--- src/rtl/prog_loader.sv ---
// Program loader: parses A5/payload/checksum load packets and 5A exit
// packets from a byte stream, committing accepted requests on frame pulses.
module prog_loader #(
    parameter int PROG_PAYLD_PKT_BITS = 48,
    parameter int TIMEOUT_CYC         = 1000000
) (
    input  logic                           clk_pix,
    input  logic                           rst_pix_n,
    input  logic                           rx_valid,
    input  logic [7:0]                     rx_data,
    input  logic                           frame,
    output logic [PROG_PAYLD_PKT_BITS-1:0] prog_buffer,
    output logic                           is_sym_mode,
    output logic                           pkt_ok,
    output logic                           pkt_err,
    output logic [7:0]                     err_cnt
);

    localparam int N  = PROG_PAYLD_PKT_BITS / 8;
    localparam int IW = $clog2(N);
    localparam int CW = $clog2(TIMEOUT_CYC + 1);

    localparam logic [7:0]    SOP_BYTE  = 8'hA5;
    localparam logic [7:0]    EXIT_BYTE = 8'h5A;
    localparam logic [IW-1:0] LAST_IDX  = IW'(N - 1);
    localparam logic [CW-1:0] TO_LAST   = CW'(TIMEOUT_CYC - 1);

    typedef enum logic [1:0] {
        IDLE,
        PAYLOAD,
        CHECK
    } state_t;

    state_t                           state;
    logic [IW-1:0]                    idx;
    logic [7:0]                       csum;
    logic [CW-1:0]                    idle_cnt;
    logic [PROG_PAYLD_PKT_BITS-1:0]   shadow;
    logic [PROG_PAYLD_PKT_BITS-1:0]   pend_buf;
    logic                             pend_load;
    logic                             pend_exit;
    logic [7:0]                       err_inc;
    logic                             timed_out;

    assign err_inc   = err_cnt + {7'd0, err_cnt != 8'hFF};
    assign timed_out = (idle_cnt == TO_LAST);

    always_ff @(posedge clk_pix or negedge rst_pix_n) begin
        if (!rst_pix_n) begin
            state       <= IDLE;
            idx         <= '0;
            csum        <= '0;
            idle_cnt    <= '0;
            shadow      <= '0;
            pend_buf    <= '0;
            pend_load   <= 1'b0;
            pend_exit   <= 1'b0;
            prog_buffer <= '0;
            is_sym_mode <= 1'b0;
            pkt_ok      <= 1'b0;
            pkt_err     <= 1'b0;
            err_cnt     <= '0;
        end else begin
            pkt_ok  <= 1'b0;
            pkt_err <= 1'b0;

            // Commit uses the flags as they stood before this edge; an
            // acceptance below overrides the clear and waits for next frame.
            if (frame) begin
                if (pend_load) begin
                    prog_buffer <= pend_buf;
                    is_sym_mode <= 1'b1;
                end else if (pend_exit) begin
                    is_sym_mode <= 1'b0;
                end
                pend_load <= 1'b0;
                pend_exit <= 1'b0;
            end

            unique case (state)
                IDLE: begin
                    idle_cnt <= '0;
                    if (rx_valid) begin
                        if (rx_data == SOP_BYTE) begin
                            state <= PAYLOAD;
                            idx   <= '0;
                            csum  <= '0;
                        end else if (rx_data == EXIT_BYTE) begin
                            pend_exit <= 1'b1;
                            pend_load <= 1'b0;
                            pkt_ok    <= 1'b1;
                        end
                    end
                end
                PAYLOAD: begin
                    if (rx_valid) begin
                        idle_cnt <= '0;
                        for (int k = 0; k < N; k++) begin
                            if (idx == IW'(k)) shadow[8*k +: 8] <= rx_data;
                        end
                        csum <= csum ^ rx_data;
                        idx  <= idx + IW'(1);
                        if (idx == LAST_IDX) state <= CHECK;
                    end else if (timed_out) begin
                        state   <= IDLE;
                        pkt_err <= 1'b1;
                        err_cnt <= err_inc;
                    end else begin
                        idle_cnt <= idle_cnt + CW'(1);
                    end
                end
                CHECK: begin
                    if (rx_valid) begin
                        idle_cnt <= '0;
                        state    <= IDLE;
                        if (rx_data == csum) begin
                            pend_buf  <= shadow;
                            pend_load <= 1'b1;
                            pend_exit <= 1'b0;
                            pkt_ok    <= 1'b1;
                        end else begin
                            pkt_err <= 1'b1;
                            err_cnt <= err_inc;
                        end
                    end else if (timed_out) begin
                        state   <= IDLE;
                        pkt_err <= 1'b1;
                        err_cnt <= err_inc;
                    end else begin
                        idle_cnt <= idle_cnt + CW'(1);
                    end
                end
                default: state <= IDLE;
            endcase
        end
    end

endmodule

--- config.mk ---
export PLATFORM = ihp-sg13g2
export DESIGN_NAME = prog_loader
export DESIGN_NICKNAME = d
export VERILOG_FILES = /design/src/rtl/prog_loader.sv
export SDC_FILE = /design/constraint.sdc
export NUM_CORES = 1
export LEC_CHECK = 0
export BUFFER_PORTS_ARGS = -buffer_cell sg13g2_buf_4
export CELL_PAD_IN_SITES_DETAIL_PLACEMENT = 1
export CELL_PAD_IN_SITES_GLOBAL_PLACEMENT = 1
export CORE_MARGIN = 20
export CORE_UTILIZATION = 50
export DETAILED_ROUTE_END_ITERATION = 10
export PLACE_DENSITY = 0.83
export SLEW_MARGIN = 20
export SYNTH_ARGS = -nofsm -noshare
export SYNTH_HDL_FRONTEND = slang
export SYNTH_SLANG_ARGS = --single-unit
export TNS_END_PERCENT = 30
--- constraint.sdc ---
create_clock -name clk_pix -period 1.8 [get_ports clk_pix]
set_clock_uncertainty 0.15 [all_clocks]
set_input_delay 0.09 -clock clk_pix [delete_from_list [all_inputs] [get_ports clk_pix]]
set_output_delay 0.09 -clock clk_pix [all_outputs]
set_load 0.02 [all_outputs]
==> results.cfg, run 1 <==
[run_status]
status = complete, but fails checks
failed_checks = fanout limit

[logic_synthesis]
synth-seq-cells = 190
synth.most_common_cell = dfrbpq_1
ys.flop_type = dfrbpq_1
synth.distinct_cells = 31
synth_cells = 631
yosysWarnings = 1
synth_top_cell_by_area = dfrbpq_1
synth.cell_area_sq_um = 14830
synth_top_area_frac = 0.6277
syn_area_per_cell_sq_um = 23.50
ys_seq_area_frac = 0.6277
synth_nets = 643
synth_common_cells = dfrbpq_1, mux2_1, o21ai_1
ys_top_cells_by_area = dfrbpq_1, mux2_1, o21ai_1

[sta]
fanout_violations = 1
rsz0062_at_grt = false
setup_viol = 0
clock.fmax_mhz = 575.0
setup-tns-final_ns = 0
hold_viol = 0
drv_slew = 0
worstMarginPinSlew_ns = 0.3608
timing.final.crit_share = 0.9662
min_period_ns = 1.739
slew_headroom = 0.8561

[placed_design]
dp.cells = 738
dp_hpwl_mm = 19.47
dpl_cell_area_sq_um = 16050
gp_congestion = 0.5093
numPortBuffers = 70

[die]
core_sq_um = 28580
die_area_sq_um = 45040
die_h_microns = 212.2
initial_utilization = 0.5189
num_rows = 44
num_tap_cells = 0
pin_count = 71
die_w_microns = 212.2

[clocking]
clkSinkCount = 190
insertion_delay_ns = 0.38
cts_root_buf = buf_8
clk_path_buf_depth = 3
cts_tree = done
numCtsBuffers = 49
htree_levels = 5
clk_pin_slew_ns = 0.03

[finish]
area_growth_pct = 20.16
final_area_sq_um = 17820
drive_gt1_frac = 0.1638
finalNetCount = 818
stdcell_count = 806
diodes = 0

[grt]
gr-usage-metal3 = 0.1182
metal2_usage = 0.2246
antenna_found_initial = 0
metal4_usage = 0.001382
overflow = 0
grt_pass1_wl_mm = 42.98
busiest_layer = Metal2
grt.total_usage = 0.08291
grt_pass1_vias = 5811
grt_start_max_net_pins = 17

[worst_setup_path]
worst-path-max-fanout = 8
critPathTopFamily = buffers and inverters
critPathMaxStageDelay_ns = 0.40
worst_setup_path_start_kind = flop
path_cells = xor2_1, nor4_2, nand2_1, or2_2, buf_8, buf_2, o21ai_1, dlygate4sd3_1
critPathCaptureType = flop
worstPathArrival_ns = 1.85
crit_type = flop to flop
cp_num_buf_inv = 3
required_ns = 1.91
worst_path_max_delay_cell = dlygate4sd3_1

[drt]
drt_iter0_drc = 336
routed_via_density = 6.692
wl_mm = 27.70
ant_nets = 0
post_drt_wl_per_cell_microns = 34.36
drc = 0
drt_pass1_iterations = 4
vias = 5394

[power_and_ir_drop]
leakage_uw = 0.7401
peakVddDrop_v = 0.007738
power_uw = 10630
powerDensity_nw_per_um2 = 596.6

[run]
cap_violations = 0

[hold_path]
hold_path.class = flop to flop
[registers in the layout (all words and copies together) (netlist names)]
signal / cells
pkt_ok: 1
idx: 3
state: 2
pend_buf: 48
shadow: 48
pend_exit: 1
idle_cnt: 20
pend_load: 1
err_cnt: 8
csum: 8
is_sym_mode: 1
pkt_err: 1
prog_buffer: 48
[kinds of logic after synthesis]
kind of cell	count (synthesis)	synth area share
AOI/OAI and AO/OA	58	0.03852
xor gates and xnor gates	19	0.01860
buffers and inverters	58	0.03450
DFF	190	0.6277
muxes	145	0.1774
and+or+nand+nor	161	0.1033
[where the power goes]
part / switching, uW / internal, uW
combinational: 255 / 230
sequential: 132 / 6080
clock: 1290 / 2640
total: 1680 / 8950
[worst register-to-register path: cells and delay by family, from the launching register on]
kind | cells | stage delay (ns)
xor+xnor | 1 | 0.12
compound gates | 1 | 0.07
simple gates | 3 | 0.47
flops | 1 | 0.20
buf+inv | 3 | 0.63
[placed cells by master (no fill, tap or decap), drive strengths merged, types with 9 or more instances in the layout]
cell	count
dfrbpq	190
mux2	145
nor2	27
dlygate4sd3	14
nand3	18
nor3	12
nor4	14
buf	200
nand2	30
o21ai	34
nand2b	15
inv	19
xor2	12
a21oi	9
[per-layer routing]
layer	vias to the layer above	routed length, microns
Metal5	-	0
Metal4	0	262
Metal3	39	11270
Metal2	2620	16160
Metal1	2735	-
[worst paths after layout]
kind	startpoint	endpoint	slack, ns	cells past startpoint
worst max-delay path	csum[0]	pend_load	0.06	8
worst min-delay path	pend_buf[37]	prog_buffer[37]	0.15	1
worst max register to register	csum[0]	pend_load	0.06	8
worst min register to register	pend_buf[37]	prog_buffer[37]	0.15	1
max in group asynchronous	rst_pix_n	pend_buf[33]	0.67	5
min in group asynchronous	rst_pix_n	err_cnt[3]	0.17	2
[through the flow]
stage	hold slack (ns)	worst slack, ns	utilization
finish	0.1523	0.06086	0.6235
global route	0.09881	0.03060	0.6235
CTS	0.1521	0.01326	0.6227
detailed placement	0.1548	0.1820	0.5616
global placement	0.1323	0.2746	0.5616
floorplan	0.03701	0.3884	-
[layout make-up]
type                            instances  area (sq um)
Fill cell                            1558         10760
Sequential cell                       190          9308
Multi-Input combinational cell        383          5011
Timing Repair Buffer                  165          1892
Clock buffer                           49          1504
Inverter                               17         92.53
Clock inverter                          2         10.89
[repair_timing]
action	in CTS	in global routing
setup buffers	0	3
hold buffers	14	0
hold endpoints to repair	47	0
gates resized for setup	0	1
endpoints found under the setup margin	0	1
Note: power is estimated with default switching activity, not from simulation.
==> inputs of run 2 (changes only) <==
Settings changed: SETUP_SLACK_MARGIN set to 0.4.
==> run 2 against run 1 <==
  * The flow still finishes with violations (fanout limit)
  * Total power increased by 0.75%
  * Core utilization increased by 1.4 points
  * Via count increased by 4.8%
  * Worst setup slack improved by 0.23 ns
  * Non-clock buffer count increased by 20
  * Maximum frequency increased by 16%
  * Largest power group unchanged
  * Highest routed layer is now Metal5
==> results.cfg, run 2 (same netlist as run 1, synthesis figures left out) <==
[worst_setup_path]
worstReg2RegStart = csum[3]
critPathCaptureType = flop
worstPathArrival_ns = 1.62
reg2reg_slack_ns = 0.32
worst_path_max_delay_cell = dlygate4sd3_1
critPathTopFamily = buffers and inverters
crit_type = input pin to flop
cp_num_buf_inv = 4
worst_r2r_endpoint = pend_buf[15]
path_cells = buf_4, dlygate4sd3_1, buf_2, inv_1, nand4_1, nor4_1, and4_1, a21o_1
required_ns = 1.91
worst_setup_path_start_kind = input pin
ff2ff_path_depth = 8
worst-path-max-fanout = 7
critPathMaxStageDelay_ns = 0.44

[grt]
grt_pass1_wl_mm = 43.32
overflow = 0
grt.total_usage = 0.08358
grt_start_max_net_pins = 17
grt_pass1_vias = 5942
antenna_found_initial = 0

[finish]
diodes = 0
final_area_sq_um = 18210
regArea_sq_um = 9321
final_common_cell = dfrbpq_1
fillCellCount = 1568
drive_gt1_frac = 0.2070
reg.largest.list = pend_buf x48, prog_buffer x48, shadow x48
finalNetCount = 838
area_growth_pct = 22.83
mostFrequentLayoutCells = dfrbpq_1, mux2_1, buf_4, buf_1, buf_8
multi_input_area_sq_um = 5066

[drt]
vias = 5655
drc = 0
wl_mm = 29.70
drt_iter0_drc = 336
ant_nets = 0
routed_via_density = 6.846
post_drt_wl_per_cell_microns = 35.95
drt_pass1_iterations = 4

[hold_path]
worstHoldPathCells = 6
holdPathEnd = state[0]
min_from = rx_data[7]
hold_path.class = input pin to flop

[sta]
worstMarginPinSlew_ns = 0.2934
setup-tns-final_ns = 0
rsz0062_at_grt = true
drv_slew = 0
timing.final.crit_share = 0.8361
slew_headroom = 0.8830
holdWs_ns = 0.01797
min_period_ns = 1.505
fanout_violations = 1
clock.fmax_mhz = 664.5
setup_viol = 0
hold_viol = 0

[die]
num_rows = 44
die_w_microns = 212.2
initial_utilization = 0.5189
core_sq_um = 28580
die_h_microns = 212.2
num_tap_cells = 0
die_area_sq_um = 45040
pin_count = 71

[placed_design]
dpl_cell_area_sq_um = 16040
dp_hpwl_mm = 19.10
gp_congestion = 0.5067
numPortBuffers = 70

[power_and_ir_drop]
p_seq_frac = 0.581
peakVddDrop_v = 0.007155
p_sw_frac = 0.1625
combinationalPowerShare = 0.048
p_int_uw = 8969
p_clk_frac = 0.371
power_switching_uw = 1740
powerDensity_nw_per_um2 = 588.0
power_uw = 10710
leakage_uw = 0.7125

[clocking]
clk_pin_slew_ns = 0.03
cts_root_buf = buf_8
htree_levels = 5
numCtsBuffers = 49
insertion_delay_ns = 0.38
clk_path_buf_depth = 3
cts_tree = done
clkSinkCount = 190

[run]
cap_violations = 0

[run_status]
failed_checks = fanout limit
status = complete, but fails checks
-- run 2: power by group through the flow --
| stage | combinational [uW] | sequential, uW | clock (uW) |
|---|---|---|---|
| 2_1_floorplan | 306 | 6210 | 0 |
| 3_3_place_gp | 425 | 6240 | 0 |
| 3_5_place_dp | 452 | 6260 | 0 |
| 4_1_cts | 485 | 6210 | 3970 |
| 5_1_grt | 564 | 6240 | 4180 |
| 6_report | 516 | 6220 | 3970 |
-- run 2: worst reg2reg max path, stage delays in order (launching register included) --
cell and delay, ns:
dfrbpq_2 0.19, xor2_1 0.12, nor4_2 0.21, nand2_2 0.10
or2_2 0.18, buf_8 0.11, buf_1 0.07, buf_1 0.09
mux2_1 0.15
-- run 2: what timing repair did --
action	in CTS	in global routing
gates resized for setup	16	33
hold buffers	13	1
endpoints found under the hold margin	51	2
pin swaps	8	11
cloned	0	0
setup buffers	12	10
endpoints found under the setup margin	120	128
-- run 2: through the flow --
step                std cells    util  setup slack [ns]
floorplan                 631       -            0.4301
global placement          738  0.5611            0.2150
detailed placement        739  0.5614           0.09665
CTS                       815  0.6287            0.2780
global route              826  0.6373            0.2439
finish                    826  0.6373            0.2951
-- run 2: layout make-up --
cell class,instances,area share
Clock inverter,2,0.0005977
Inverter,17,0.005080
Clock buffer,49,0.08258
Multi-Input combinational cell,383,0.2781
Sequential cell,190,0.5117
Timing Repair Buffer,185,0.1219
-- run 2: per-layer routing --
metal   vias up  wire [microns]  track usage
Metal4        2             896    0.0002961
Metal5        -               4            0
Metal1     2779               -            -
Metal2     2744           16850       0.2229
Metal3      130           11950       0.1227
-- run 2: worst max path at each step --
stage,start,endpoint,slack [ns],depth (start not counted)
floorplan,idle_cnt[0],idle_cnt[19],0.43,7
global placement,idle_cnt[11],err_cnt[0],0.22,5
detailed placement,csum[0],pend_buf[32],0.1,8
CTS,state[0],shadow[46],0.28,5
global route,csum[2],pend_buf[15],0.24,8
finish,rx_data[2],pend_exit,0.30,8
==> inputs of run 3 (changes only) <==
Settings changed: ABC_AREA set to 1, CORE_UTILIZATION 50 to 47, PLACE_DENSITY 0.83 to 0.82.
Clock period 1.8 ns to 1.55 ns, I/O delays scaled along.
==> run 3 against run 2 <==
  * Total power increased by 21%
  * Highest routed layer unchanged
  * Global-route usage up 0.81 points
  * Area after synthesis fell by 4.5%
  * First-iteration DRC count grew 21%
  * Critical path depth is 3 higher
  * Cell count rose by 31%
  * Die area rose by 1.3%
  * Wire length up 32%
  * Register-to-register slack got worse by 0.45 ns
  * Largest power group unchanged
  * Clock power rose by 19%
  * The flow finishes with violations (hold timing, fanout limit, setup timing)
==> results.cfg, run 3 <==
[sta]
slew_headroom = 0.8683
clock.fmax_mhz = 594.4
finalWorstSetupSlack_ns = -0.1324
drv_slew = 0
fanout_violations = 1
setup_viol = 33
min_period_ns = 1.682
hold_viol = 1
timing.final.crit_share = 1.085
setup-tns-final_ns = -1.431
worstMarginPinSlew_ns = 0.3301
rsz0062_at_grt = true
holdWs_ns = -0.02254

[worst_setup_path]
worstPathArrival_ns = 1.77
crit_type = flop to flop
worst-path-max-fanout = 6
worst_setup_path_start_kind = flop
required_ns = 1.64
critPathCaptureType = flop

[placed_design]
gp_congestion = 0.5052
dp_hpwl_mm = 19.14
dp.cells = 931
numPortBuffers = 70

[die]
initial_utilization = 0.4803
die_area_sq_um = 45610
pin_count = 71
die_h_microns = 213.6
num_rows = 45
num_tap_cells = 0
core_sq_um = 29470
die_w_microns = 213.6

[run_status]
status = complete, but fails checks
failed_checks = hold timing, fanout limit, setup timing

[grt]
grt_start_max_net_pins = 17
grt_pass1_vias = 6699
grt_pass1_wl_mm = 48.00
overflow = 0
grt.total_usage = 0.09163
antenna_found_initial = 0

[clocking]
clk_pin_slew_ns = 0.03
htree_levels = 5
numCtsBuffers = 49
insertion_delay_ns = 0.38
cts_root_buf = buf_8
cts_tree = done
clkSinkCount = 190
clk_path_buf_depth = 3

[power_and_ir_drop]
leakage_uw = 0.6425
powerDensity_nw_per_um2 = 639.2
power_uw = 12930
peakVddDrop_v = 0.01022

[run]
cap_violations = 0

[drt]
routed_via_density = 6.656
drc = 0
topRoutingLayerUsed = Metal5
ant_nets = 0
wl_mm = 39.29
drt_iter0_drc = 407
wl_metal4_mm = 2.392
drt_pass1_iterations = 5
vias = 7175
dr_wl_metal3_mm = 14.86
metal2Wirelength_mm = 22.00
post_drt_wl_per_cell_microns = 36.44

[logic_synthesis]
synth_cells = 787
ys_seq_area_frac = 0.6574
synth_common_cells = dfrbpq_1, nand2_1, o21ai_1
ys.flop_type = dfrbpq_1
synth-seq-cells = 190
synth.cell_area_sq_um = 14160
yosysWarnings = 1
synth.distinct_cells = 30
synth_top_area_frac = 0.6574
synth.most_common_cell = dfrbpq_1
ys_top_cells_by_area = dfrbpq_1, o21ai_1, nand2_1
synth_nets = 799
synth_top_cell_by_area = dfrbpq_1
syn_area_per_cell_sq_um = 17.99

[finish]
drive_gt1_frac = 0.3813
mostFrequentLayoutCells = dfrbpq_1, o21ai_1, buf_1, nand2_1, inv_1
reg.largest.list = pend_buf x48, prog_buffer x48, shadow x48
diodes = 0
area_growth_pct = 42.86
finalNetCount = 1089
final_common_cell = dfrbpq_1
stdcell_count = 1078

[hold_path]
hold_path.class = input pin to flop
-- run 3: changes by cell type in the layout (fill, tap and decap cells not counted), sizes merged, moves of 62 or more --
| cell | previous run | this run |
|---|---|---|
| o21ai | 34 | 111 |
| buf | 220 | 305 |
| mux2 | 145 | 0 |
| nor2 | 27 | 89 |
| nand2 | 30 | 142 |
| inv | 19 | 90 |
-- run 3: layer usage --
metal,vias up,GRT usage
Metal5,-,0
Metal4,6,0.001469
Metal3,296,0.1309
Metal2,3568,0.2478
Metal1,3305,-
-- run 3: path summary, 6_finish.rpt --
kind	to	from	depth (start not counted)	slack, ns
max in group asynchronous	pend_buf[43]	rst_pix_n	5	0.48
setup / recovery	idle_cnt[18]	idle_cnt[0]	11	-0.13
setup reg to reg	idle_cnt[18]	idle_cnt[0]	11	-0.13
min in group asynchronous	pend_buf[14]	rst_pix_n	2	0.16
hold reg to reg	prog_buffer[34]	prog_buffer[34]	2	0.14
hold / removal	state[0]	rx_data[0]	6	-0.02
-- run 3: what timing repair did --
action                     4_1_cts  5_1_grt
hold buffers                    17        5
setup buffers                   45       30
hold endpoints to repair        57       15
setup endpoints to repair      168      183
pin swaps                       32       54
gates resized for setup         75      271
-- run 3: critical path, stage by stage, from the launching register on --
cell and delay [ns]:
dfrbpq_2 0.20, nand2_2 0.07, nor2b_2 0.09, nand2_2 0.10, buf_2 0.10, nor2_2 0.05
nand4_1 0.14, buf_2 0.15, nor4_2 0.09, buf_2 0.14, nand3b_1 0.14, a21oi_1 0.11
-- run 3: final cells by class --
type / count / area, sq um
clock buffers: 50 / 1511
clock inverters: 2 / 10.89
fillers: 1691 / 9250
inverters: 88 / 528.0
multi-input cells: 477 / 4866
flip-flops and latches: 190 / 9337
repair buffers: 271 / 3972
-- run 3: cell families (layout without fill, tap and decap cells) --
family / after synthesis / in the layout / synth area share
AO/OA/AOI/OAI: 168 / 168 / 0.1085
XOR/XNOR: 13 / 13 / 0.01333
buffers and inverters: 120 / 411 / 0.05216
flip-flops: 190 / 190 / 0.6574
AND/OR/NAND/NOR: 296 / 296 / 0.1685
-- run 3: power breakdown --
part,internal (uW),switching [uW],total [uW]
combinational,381,600,981
sequential,6990,234,7220
clock,3080,1650,4720
total,10400,2480,12900
-- run 3: metrics by stage --
step           setup slack [ns]    util  cell area (sq um)
2_1_floorplan            0.1900       -              14220
3_3_place_gp            0.08940  0.5357              15790
3_5_place_dp            0.03338  0.5357              15790
4_1_cts                 0.09574  0.6185              18230
5_1_grt                 -0.1880  0.6862              20230
6_report                -0.1324  0.6862              20230
